==> src/rtl/if_prefetch.sv <==
// if_prefetch: instruction prefetch queue between instruction memory and decode
// Ports: clk, reset (async active-low); in_mem_addr/in_mem_en fetch request,
// in_mem response word one cycle later; redirect/redirect_addr flush and restart;
// instr/instr_pc/instr_valid/instr_ready head-of-queue handshake toward decode.
// Optional: define IF_PREFETCH_STALL_CNT_EN to add the 32-bit stall_cnt output.
module if_prefetch #(
  parameter int ADDR_W = 32,
  parameter int DATA_W = 32,
  parameter int DEPTH = 4,
  parameter logic [ADDR_W-1:0] RESET_PC = '0
) (
  input  logic              clk,
  input  logic              reset,
  output logic [ADDR_W-1:0] in_mem_addr,
  output logic              in_mem_en,
  input  logic [DATA_W-1:0] in_mem,
  input  logic              redirect,
  input  logic [ADDR_W-1:0] redirect_addr,
  output logic [DATA_W-1:0] instr,
  output logic [ADDR_W-1:0] instr_pc,
  output logic              instr_valid,
  input  logic              instr_ready
`ifdef IF_PREFETCH_STALL_CNT_EN
  , output logic [31:0]     stall_cnt
`endif
);
  localparam int PW = $clog2(DEPTH);
  localparam int CW = PW + 1;
  logic [DATA_W-1:0] q_data [DEPTH];
  logic [ADDR_W-1:0] q_pc [DEPTH];
  logic [PW-1:0] rd_ptr, wr_ptr;
  logic [CW-1:0] count;
  logic [ADDR_W-1:0] fetch_pc, pend_pc;
  logic pend, push, pop;
  assign instr_valid = count != '0;
  assign instr = q_data[rd_ptr];
  assign instr_pc = q_pc[rd_ptr];
  assign pop = instr_valid && instr_ready && !redirect;
  // a response returning during a redirect belongs to the old stream
  assign push = pend && !redirect;
  assign in_mem_addr = fetch_pc;
  // reserve a slot for the in-flight response so every returning word fits
  assign in_mem_en = reset && !redirect && (count - CW'(pop) + CW'(pend)) < CW'(DEPTH);
  always_ff @(posedge clk or negedge reset)
    if (!reset) begin
      rd_ptr <= '0;
      wr_ptr <= '0;
      count <= '0;
      fetch_pc <= RESET_PC;
      pend <= 1'b0;
      pend_pc <= RESET_PC;
    end else begin
      pend <= in_mem_en;
      if (in_mem_en) pend_pc <= fetch_pc;
      if (redirect) begin
        rd_ptr <= '0;
        wr_ptr <= '0;
        count <= '0;
        fetch_pc <= redirect_addr & ~ADDR_W'(3);
      end else begin
        if (in_mem_en) fetch_pc <= fetch_pc + ADDR_W'(4);
        if (pop) rd_ptr <= rd_ptr + PW'(1);
        if (push) wr_ptr <= wr_ptr + PW'(1);
        count <= count + CW'(push) - CW'(pop);
      end
    end
  always_ff @(posedge clk)
    if (push) begin
      q_data[wr_ptr] <= in_mem;
      q_pc[wr_ptr] <= pend_pc;
    end
`ifdef IF_PREFETCH_STALL_CNT_EN
  always_ff @(posedge clk or negedge reset)
    if (!reset) stall_cnt <= '0;
    else if (instr_ready && !instr_valid && stall_cnt != '1) stall_cnt <= stall_cnt + 32'd1;
`endif
endmodule

==> config.mk <==
export PLATFORM = ihp-sg13g2
export DESIGN_NAME = if_prefetch
export DESIGN_NICKNAME = d
export VERILOG_FILES = /design/src/rtl/if_prefetch.sv
export SDC_FILE = /design/constraint.sdc
export NUM_CORES = 1
export LEC_CHECK = 0
export ABC_AREA = 1
export BUFFER_PORTS_ARGS = -buffer_cell sg13g2_buf_4
export CAP_MARGIN = 20
export CORE_UTILIZATION = 52
export CTS_CLUSTER_DIAMETER = 60
export DETAILED_ROUTE_END_ITERATION = 6
export PLACE_DENSITY = 0.88
export SYNTH_ARGS = -nofsm -noshare
export SYNTH_HDL_FRONTEND = slang
export SYNTH_SLANG_ARGS = --single-unit
==> constraint.sdc <==
create_clock -name clk -period 2.5 [get_ports clk]
set_input_delay 0.25 -clock clk [delete_from_list [all_inputs] [get_ports clk]]
set_output_delay 0.25 -clock clk [all_outputs]
set_load 0.05 [all_outputs]
# ---- After elaboration in Yosys (flattened, before gate mapping)
# Memory sizes are Yosys's and may differ from the RTL's.
# Index checks and enable logic that the tools add are counted.
dict set report word_totals {
  ff_bits 72
  word_cells 35
  input_bits 68
  mem_bits_rw 256
  mem_count 2
  out_inout_bits 98
  romBits 0
  latch_bits 0
}
dict set report op_classes {
  multipliers 0
  n_reduce_logical 10
  n_eq_ne 0
  n_mux 9
  addsub 7
  magnitude_cmp 1
  n_bitwise 0
  div_mod_pow 0
  shifts 0
}
# name depth width read_ports rd_ports_with_merged_regs write_ports line_no
set mem_list {}
lappend mem_list {q_data 4 32 1 0 1 29} ;# logic [DATA_W-1:0] q_data [DEPTH];
lappend mem_list {q_pc 4 32 1 0 1 30} ;# logic [ADDR_W-1:0] q_pc [DEPTH];
# operator count
set op_table {}
lappend op_table {{$mux W32} 2}
lappend op_table {{$add A32 B3 Y32 const B} 1}
lappend op_table {{$mux W2} 4}
lappend op_table {{$add A3 B1 Y3} 2}
lappend op_table {{$reduce_bool A2 Y1} 3}
lappend op_table {{$sub A3 B1 Y3} 2}
lappend op_table {{$logic_and A1 B1 Y1} 5}
lappend op_table {{$add A2 B1 Y2 const B} 2}
lappend op_table {{$lt A3 B3 Y1 const B} 1}
lappend op_table {{$mux W3} 1}
lappend op_table {{$reduce_bool A3 Y1} 1}
lappend op_table {{$mux W1} 2}
lappend op_table {{$logic_not A1 Y1} 1}

# ---- Depth between registers and ports, before layout
# Gate-level depths: netlist of run 1.
dict set report depth {
  depth_word 9
  ltp_mapped 17
  mapped_depth_nobuf 16
}

# ---- Worst setup path before layout of run 1
# Ideal clock, no wire load.
dict set report synth_timing {
  kind {register -> register}
  startpoint {reg fetch_pc[3], in the netlist in_mem_addr[3]}
  endpoint {reg fetch_pc[31], in the netlist in_mem_addr[31]}
  arrival_time_ns 2.524
  required_ns 2.381
  path_stages_with_launch 18
  setup_time_ns 0.119
  setup_slack_ns -0.143
  n_path_buf 1
  synth_period_minus_slack_ns 2.643
  path_cell_list {dfrbpq_1 nand2_2 nor3_2 nand4_1 nor3_2 nand4_1 nor3_2 nand4_1 buf_4 nor3_2 nand4_1 nor3_2 nand3_1 nor3_2 nand2_2 nand2_1 nand3_1 nand2_1}
}
dict set report synth_via {
  elab_chain_cells 3
}
# element line_no
set synth_lines {}
lappend synth_lines {{start, declared} 33} ;# logic [ADDR_W-1:0] fetch_pc, pend_pc;
lappend synth_lines {{start signal, assigned} 59} ;# fetch_pc <= redirect_addr & ~ADDR_W'(3);
lappend synth_lines {{start signal, assigned} 61} ;# if (in_mem_en) fetch_pc <= fetch_pc + ADDR_W'(4);
lappend synth_lines {{$add A32 B3 Y32} 61}
lappend synth_lines {{$mux W32} 61}
lappend synth_lines {{$mux W32} 55} ;# if (redirect) begin
# No other way between the ends. The select of a mux whose other input is x is not followed.
# A chain may end at the register's enable or synchronous reset.

# ---- Final worst setup path of run 1
dict set report layout_timing {
  startpoint {reg fetch_pc[2], in the netlist in_mem_addr[2]}
  endpoint {reg fetch_pc[31], in the netlist in_mem_addr[31]}
}
# The elaborated chain is that of the path after synthesis.

==> qor.yml, run 1 <==
status: "finished with violations"
violations: "setup timing"
yosysSeqAreaShare_pct: 59.8
cts_tree: "built"
placementRows: 58
powerDensity_nw_per_um2: 576
final.fill_count: 2227
vdd_drop_max_uv: 12500
holdPathEnd: "in_mem_addr[2]"
ys_ff_latch: 316
grt_setup_unrepaired: "true"
syn_area_um2: 25900
r2r_cells: 17
root_buffer: "buf_8"
die_area_um2: 66700
portBuffers: 159
drive_gt1_share_pct: 11.5
synth.avg_cell_area_um2: 16.3
core_area_um2: 48800
r2r_setup_slack_ps: -90
antenna_found_initial: 0
antenna_cells: 0
drv_cap: 0
cts_buffer_depth: 3
min_path_type: "in2reg"
globalRouteOverflowTotal: 0
drc_errors: 0
synth-main-ff-cell: "dfrbpq_1"
cp_data_arrival_time_ps: 2790
use_metal2_pct: 24.7
hold_viol_final: 0
tap_cells: 0
floorplan.initialDensity_pct: 53.1
busiest_layer: "Metal2"
gp_congestion: 0.538
io-pin-count: 166
min_period_ps: 2590
timing.rr.end: "in_mem_addr[31]"
drt_first_iter_violations: 677
finalSetupViolations: 5
crit_path_end_kind: "flip-flop"
grt_pass1_wl_mm: 80.6
synth.distinct_cells: 26
totalWireLength_mm: 51.7
drv_fanout: 0
worstSetupPathType: "reg2reg"
cp.required_ps: 2700
numClockSinks: 316
worst_path_max_delay_cell: "dfrbpq_2"
fin_crit_sh_pct: 103
ant_nets: 0
postSynthCellCount: 1592
vias_per_cell: 5.80
setup_ws_ps: -85.9
grt_usage_pct: 9.90
numCtsBuffers: 51
clk_latency_ps: 320
place_worst_setup_slack_ps: 32.3
drt_first_pass_iters: 5
hold_slack_ps: 101
multi_input_area_um2: 8960
dr_wl_metal4_mm: 1.71
cpMostUsedCell: "nor3_2"
netlist_top_cells_area: "dfrbpq_1, nand2_1, o21ai_1, a21oi_1, a22oi_1"
area_delta_synth_final_pct: 27.9
yosys.area.top_type: "dfrbpq_1"
worstHoldStart: "redirect_addr[2]"
num_vias: 12500
grt_max_degree: 9
metal3_length_mm: 22.5
grt_pass1_vias: 12400
worst_slew_pin_slew_ps: 323
max_freq_mhz: 387
wl_per_cell_um: 24.0
worstReg2RegStart: "in_mem_addr[2]"
yosysWarnings: 1
path_max_fanout: 5
seqCellArea_um2: 15500
die_x_um: 258
critPathLaunchType: "flip-flop"
crit_chain: "nand2_2, nor3_2, nand4_1, buf_2, nor3_2, nand4_1, nor3_2, nand4_1, nor3_2, nand4_1, nor3_2, nand3_1, nor3_2, buf_1, nand3_1, nand3_1, nand2_1"
gr-usage-metal4_pct: 0.0583
h-tree-depth: 3
wl_metal2_mm: 27.5
clkSlewWorstSetupHoldPaths_ps: 30
final_cell_mix: "nand2_1, dfrbpq_1, o21ai_1, tiehi, buf_1"
dpl.hpwl_mm: 38.8
drv_slew: 0
worstHoldPathCells: 3
relSlewSlack_pct: 87.1
synth_top_area_share_pct: 59.8
leakagePower_uw: 1.22
cts-hold-fix-buffers: 0
final_common_cell: "nand2_1"
die_h_um: 258
metal3_usage_pct: 15.7
nets: 2207
critical-path-max-stage-delay_ps: 200
fin_skew_ps: 13.4
-- per-stage QoR --
stage / TNS (ps) / cell area [um2] / total power (uW) / utilization (%) / instances
global placement: 0 / 30500 / 14200 / 62.4 / 2064
global route: -1130 / 33100 / 19900 / 67.9 / 2153
detailed placement: 0 / 30500 / 14400 / 62.4 / 2064
finish: -168 / 33100 / 19100 / 67.9 / 2153
floorplan: -115 / 27700 / 12500 / - / 1842
CTS: 0 / 33000 / 19100 / 67.5 / 2131
-- worst max-delay path by stage --
stage / slack, ps / start / endpoint
floorplan: -60 / in_mem_addr[3] / in_mem_addr[31]
global placement: 150 / in_mem_addr[3] / in_mem_addr[31]
detailed placement: 30 / in_mem_addr[3] / in_mem_addr[30]
CTS: 10 / in_mem_addr[2] / in_mem_addr[30]
global route: -270 / in_mem_addr[2] / in_mem_addr[31]
finish: -90 / in_mem_addr[2] / in_mem_addr[31]
-- layer usage --
| metal | share of wire, % | vias to the layer above |
|---|---|---|
| Metal4 | 3.3 | 0 |
| Metal5 | 0 | - |
| Metal2 | 53 | 5732 |
| Metal3 | 43 | 342 |
| Metal1 | - | 6424 |
-- logic make-up after synthesis --
family                    after synthesis  synth area share [%]
AOI/OAI and AO/OA                     511                  18.5
xor gates and xnor gates               10                 0.560
buffers and inverters                 223                  5.67
DFF                                   316                  59.8
other                                   2                0.0560
and+or+nand+nor                       530                  15.5
-- registers in the layout, summed over array words and instances, names as in the netlist --
signal and cells:
pend 1, pend_pc 30, q_pc 120, in_mem_addr 30
q_data 128, rd_ptr 2, count 3, wr_ptr 2
-- Yosys cell counts, drive strengths merged, types with 2 or more instances --
cell type and count:
nand2b 3, nand2 458, nand3b 2, dfrbpq 316, a21oi 133, buf 120, nor2 20, nand4 4
xnor2 8, o21ai 294, xor2 2, nor3 11, nor2b 2, inv 103, a22oi 83, nand3 28
-- area by class of cell --
type	count	share of cell area (%)
multi-input cells	1051	27.0
clock inverters	8	0.164
clock buffers	59	7.35
flip-flops and latches	316	46.7
repair buffers	364	11.5
inverters	103	1.72
tie cells	252	5.52
-- critical path, delay by kind of cell (launching register included) --
family                 cells  cell delay, ps
buffers and inverters      2             230
AND/OR/NAND/NOR           15            2060
flip-flops                 1             200
-- timing repair --
item | 4_1_cts | 5_1_grt
gates resized for setup | 0 | 6
setup endpoints to repair | 0 | 6
hold endpoints to repair | 0 | 0
setup buffers | 0 | 22
-- power by group --
part	switching, uW	total, uW	internal [uW]
sequential	589	9510	8930
clock	1530	4640	3110
combinational	3300	4950	1650
Note: power is estimated with default switching activity, not from simulation.
==> run 2, diff against run 1 <==
--- a/config.mk
+++ b/config.mk
@@ -8,10 +8,11 @@
 export ABC_AREA = 1
 export BUFFER_PORTS_ARGS = -buffer_cell sg13g2_buf_4
 export CAP_MARGIN = 20
-export CORE_UTILIZATION = 52
+export CORE_UTILIZATION = 55
 export CTS_CLUSTER_DIAMETER = 60
 export DETAILED_ROUTE_END_ITERATION = 6
 export PLACE_DENSITY = 0.88
+export RECOVER_POWER = 50
 export SYNTH_ARGS = -nofsm -noshare
 export SYNTH_HDL_FRONTEND = slang
 export SYNTH_SLANG_ARGS = --single-unit
==> constraint.sdc (replaced) <==
create_clock -name clk -period 2.4 [get_ports clk]
set_input_delay 0.24 -clock clk [delete_from_list [all_inputs] [get_ports clk]]
set_output_delay 0.24 -clock clk [all_outputs]
set_load 0.05 [all_outputs]
==> qor.yml, run 2 (synthesis gave the netlist of run 1 again) <==
status: "finished with violations"
violations: "setup timing"
vias_per_cell: 5.81  # +0.12%
cts_tree: "built"
worstSetupPathType: "reg2reg"
path_depth: 17  # unchanged
grt_usage_pct: 10.1  # +0.23 points
multi_input_area_um2: 8940  # -0.12%
finalNonFillerCells: 2136  # -0.79%
hold_slack_ps: 95.3  # -5.64 ps
path_max_fanout: 4  # -1
area_delta_synth_final_pct: 27.2
clkSlewWorstSetupHoldPaths_ps: 30  # about the same
cp.required_ps: 2600  # -100 ps
dpl.hpwl_mm: 37.8  # -2.5%
grt_max_degree: 9  # unchanged
placed_area_um2: 30500  # about the same
min_path_type: "in2reg"
relSlewSlack_pct: 87.6  # +0.47 points
numClockSinks: 316  # unchanged
die_h_um: 252  # -2.4%
finalSetupViolations: 2  # -3
r2r_setup_slack_ps: -50  # +30 ps
crit_path_end: "in_mem_addr[31]"
globalRouteOverflowTotal: 0  # unchanged
critical-path-max-stage-delay_ps: 220  # +20 ps
die_x_um: 252  # -2.4%
io-pin-count: 166  # unchanged
worstReg2RegStart: "in_mem_addr[3]"
r2r_cells: 17  # unchanged
worstHoldStart: "redirect_addr[2]"
drv_fanout: 0  # unchanged
num_vias: 12400  # -0.67%
max_freq_mhz: 408  # +5.4%
dp.cells: 2064  # unchanged
seqCellArea_um2: 15500  # unchanged
wl_per_cell_um: 23.6  # -1.9%
totalWireLength_mm: 50.3  # -2.7%
drv_cap: 0  # unchanged
core_area_um2: 46600  # -4.5%
fin_util_pct: 70.6  # +2.8 points
drt_first_iter_violations: 548  # -19%
wl_metal2_mm: 26.2  # -5.0%
grt_setup_unrepaired: "true"
root_buffer: "buf_8"
dr_wl_metal4_mm: 1.75  # +2.3%
final_common_cell: "nand2_1"
drc_errors: 0  # unchanged
cp_data_arrival_time_ps: 2650  # -140 ps
drive_gt1_share_pct: 11.0  # -0.52 points
final_cell_mix: "nand2_1, dfrbpq_1, o21ai_1, tiehi, buf_1"
cp.buffers_inverters: 1  # -1
hold_viol_final: 0  # unchanged
cts_buffer_depth: 3  # unchanged
timing.rr.end: "in_mem_addr[31]"
vdd_drop_max_uv: 7940  # -36%
metal3_length_mm: 22.4  # -0.24%
powerDensity_nw_per_um2: 600  # +4.0%
cts_resized: 0  # unchanged
final.fill_count: 2046  # -8.1%
startpoint: "in_mem_addr[3]"
clk_latency_ps: 320  # about the same
leakagePower_uw: 1.10  # -9.7%
tap_cells: 0  # unchanged
ant_nets: 0  # unchanged
antenna_cells: 0  # unchanged
crit_path_end_kind: "flip-flop"
numCtsBuffers: 50  # -2.0%
antenna_found_initial: 0  # unchanged
crit_chain: "nand2_2, nor3_2, nand4_1, buf_2, nor3_2, nand4_1, nor3_2, nand4_1, nor3_2, nand4_1, nor3_2, nand3_1, nor3_2, nand2_2, nand2_1, nand3_1, nand2_1"
cpLargestDelayFamily: "simple AND/OR/NAND/NOR gates"
design_area_um2: 32900  # -0.59%
fin_skew_ps: 10.1  # -3.27 ps
gp_congestion: 0.542  # +0.76%
cts-hold-fix-buffers: 0  # unchanged
portBuffers: 159  # unchanged
highest_layer: "Metal4"
min_period_ps: 2450  # -133 ps
worst_path_max_delay_cell: "nand4_1"
drv_slew: 0  # unchanged
setup_ws_ps: -52.5  # +33.4 ps
floorplan.initialDensity_pct: 55.5  # +2.5 points
grt_pass1_vias: 12500  # +0.16%
fin_crit_sh_pct: 102  # -1.2 points
drt_first_pass_iters: 5  # unchanged
finalPower_uw: 19800  # +3.4%
critPathLaunchType: "flip-flop"
top_register: "q_data"
h-tree-depth: 3  # unchanged
worst_slew_pin_slew_ps: 311  # -11.9 ps
grt_pass1_wl_mm: 79.5  # -1.5%
placementRows: 57  # -1.7%
cpMostUsedCell: "nor3_2"
die_area_um2: 63500  # -4.7%
reg.largest.list: "q_data (128), q_pc (120)"
nets: 2192  # -0.68%
largest_register_ffs: 128  # unchanged
## run 2: cell types whose count changed in the layout (fill, tap and decap cells not counted), sizes merged
cell,before,now
buf,423,407
inv,111,110
## run 2: layout make-up
class | instances | area share [%]
clock buffers | 57 | 7.25
clock inverters | 7 | 0.143
inverters | 103 | 1.72
multi-input cells | 1051 | 27.2
flip-flops and latches | 316 | 47.0
tie cells | 252 | 5.55
repair buffers | 350 | 11.2
## run 2: tightest hold or removal path: stages
cell,delay [ps]
buf_4,60
nand2_1,40
o21ai_1,40
## run 2: metrics by stage
stage,setup TNS (ps),worst slack [ps]
4_1_cts,0,2.11
2_1_floorplan,-451,-157
3_3_place_gp,0,132
6_report,-74.4,-52.5
5_1_grt,-676,-247
3_5_place_dp,-75.6,-45.8
## run 2: layer usage
layer / track usage (%) / vias up
Metal5: 0 / -
Metal4: 0.129 / 0
Metal3: 16.2 / 352
Metal2: 25.1 / 5666
Metal1: - / 6396
## run 2: where the power goes
part | internal [uW] | switching, uW
Clock | 3180 | 1560
Combinational | 1700 | 3400
Sequential | 9300 | 617
## run 2: how the worst min path moves through the flow
stage / endpoint / slack [ps] / cells after the start
floorplan: pend_pc[10] / 270 / 2
finish: in_mem_addr[2] / 100 / 3
CTS: in_mem_addr[2] / 80 / 3
detailed placement: q_data[1][19] / 280 / 2
global route: in_mem_addr[2] / 70 / 3
global placement: q_data[0][3] / 280 / 2
## run 2: timing repair
action	in CTS	in global routing
setup buffers	1	7
endpoints found under the setup margin	2	4
pin swaps	0	2
endpoints found under the hold margin	0	0
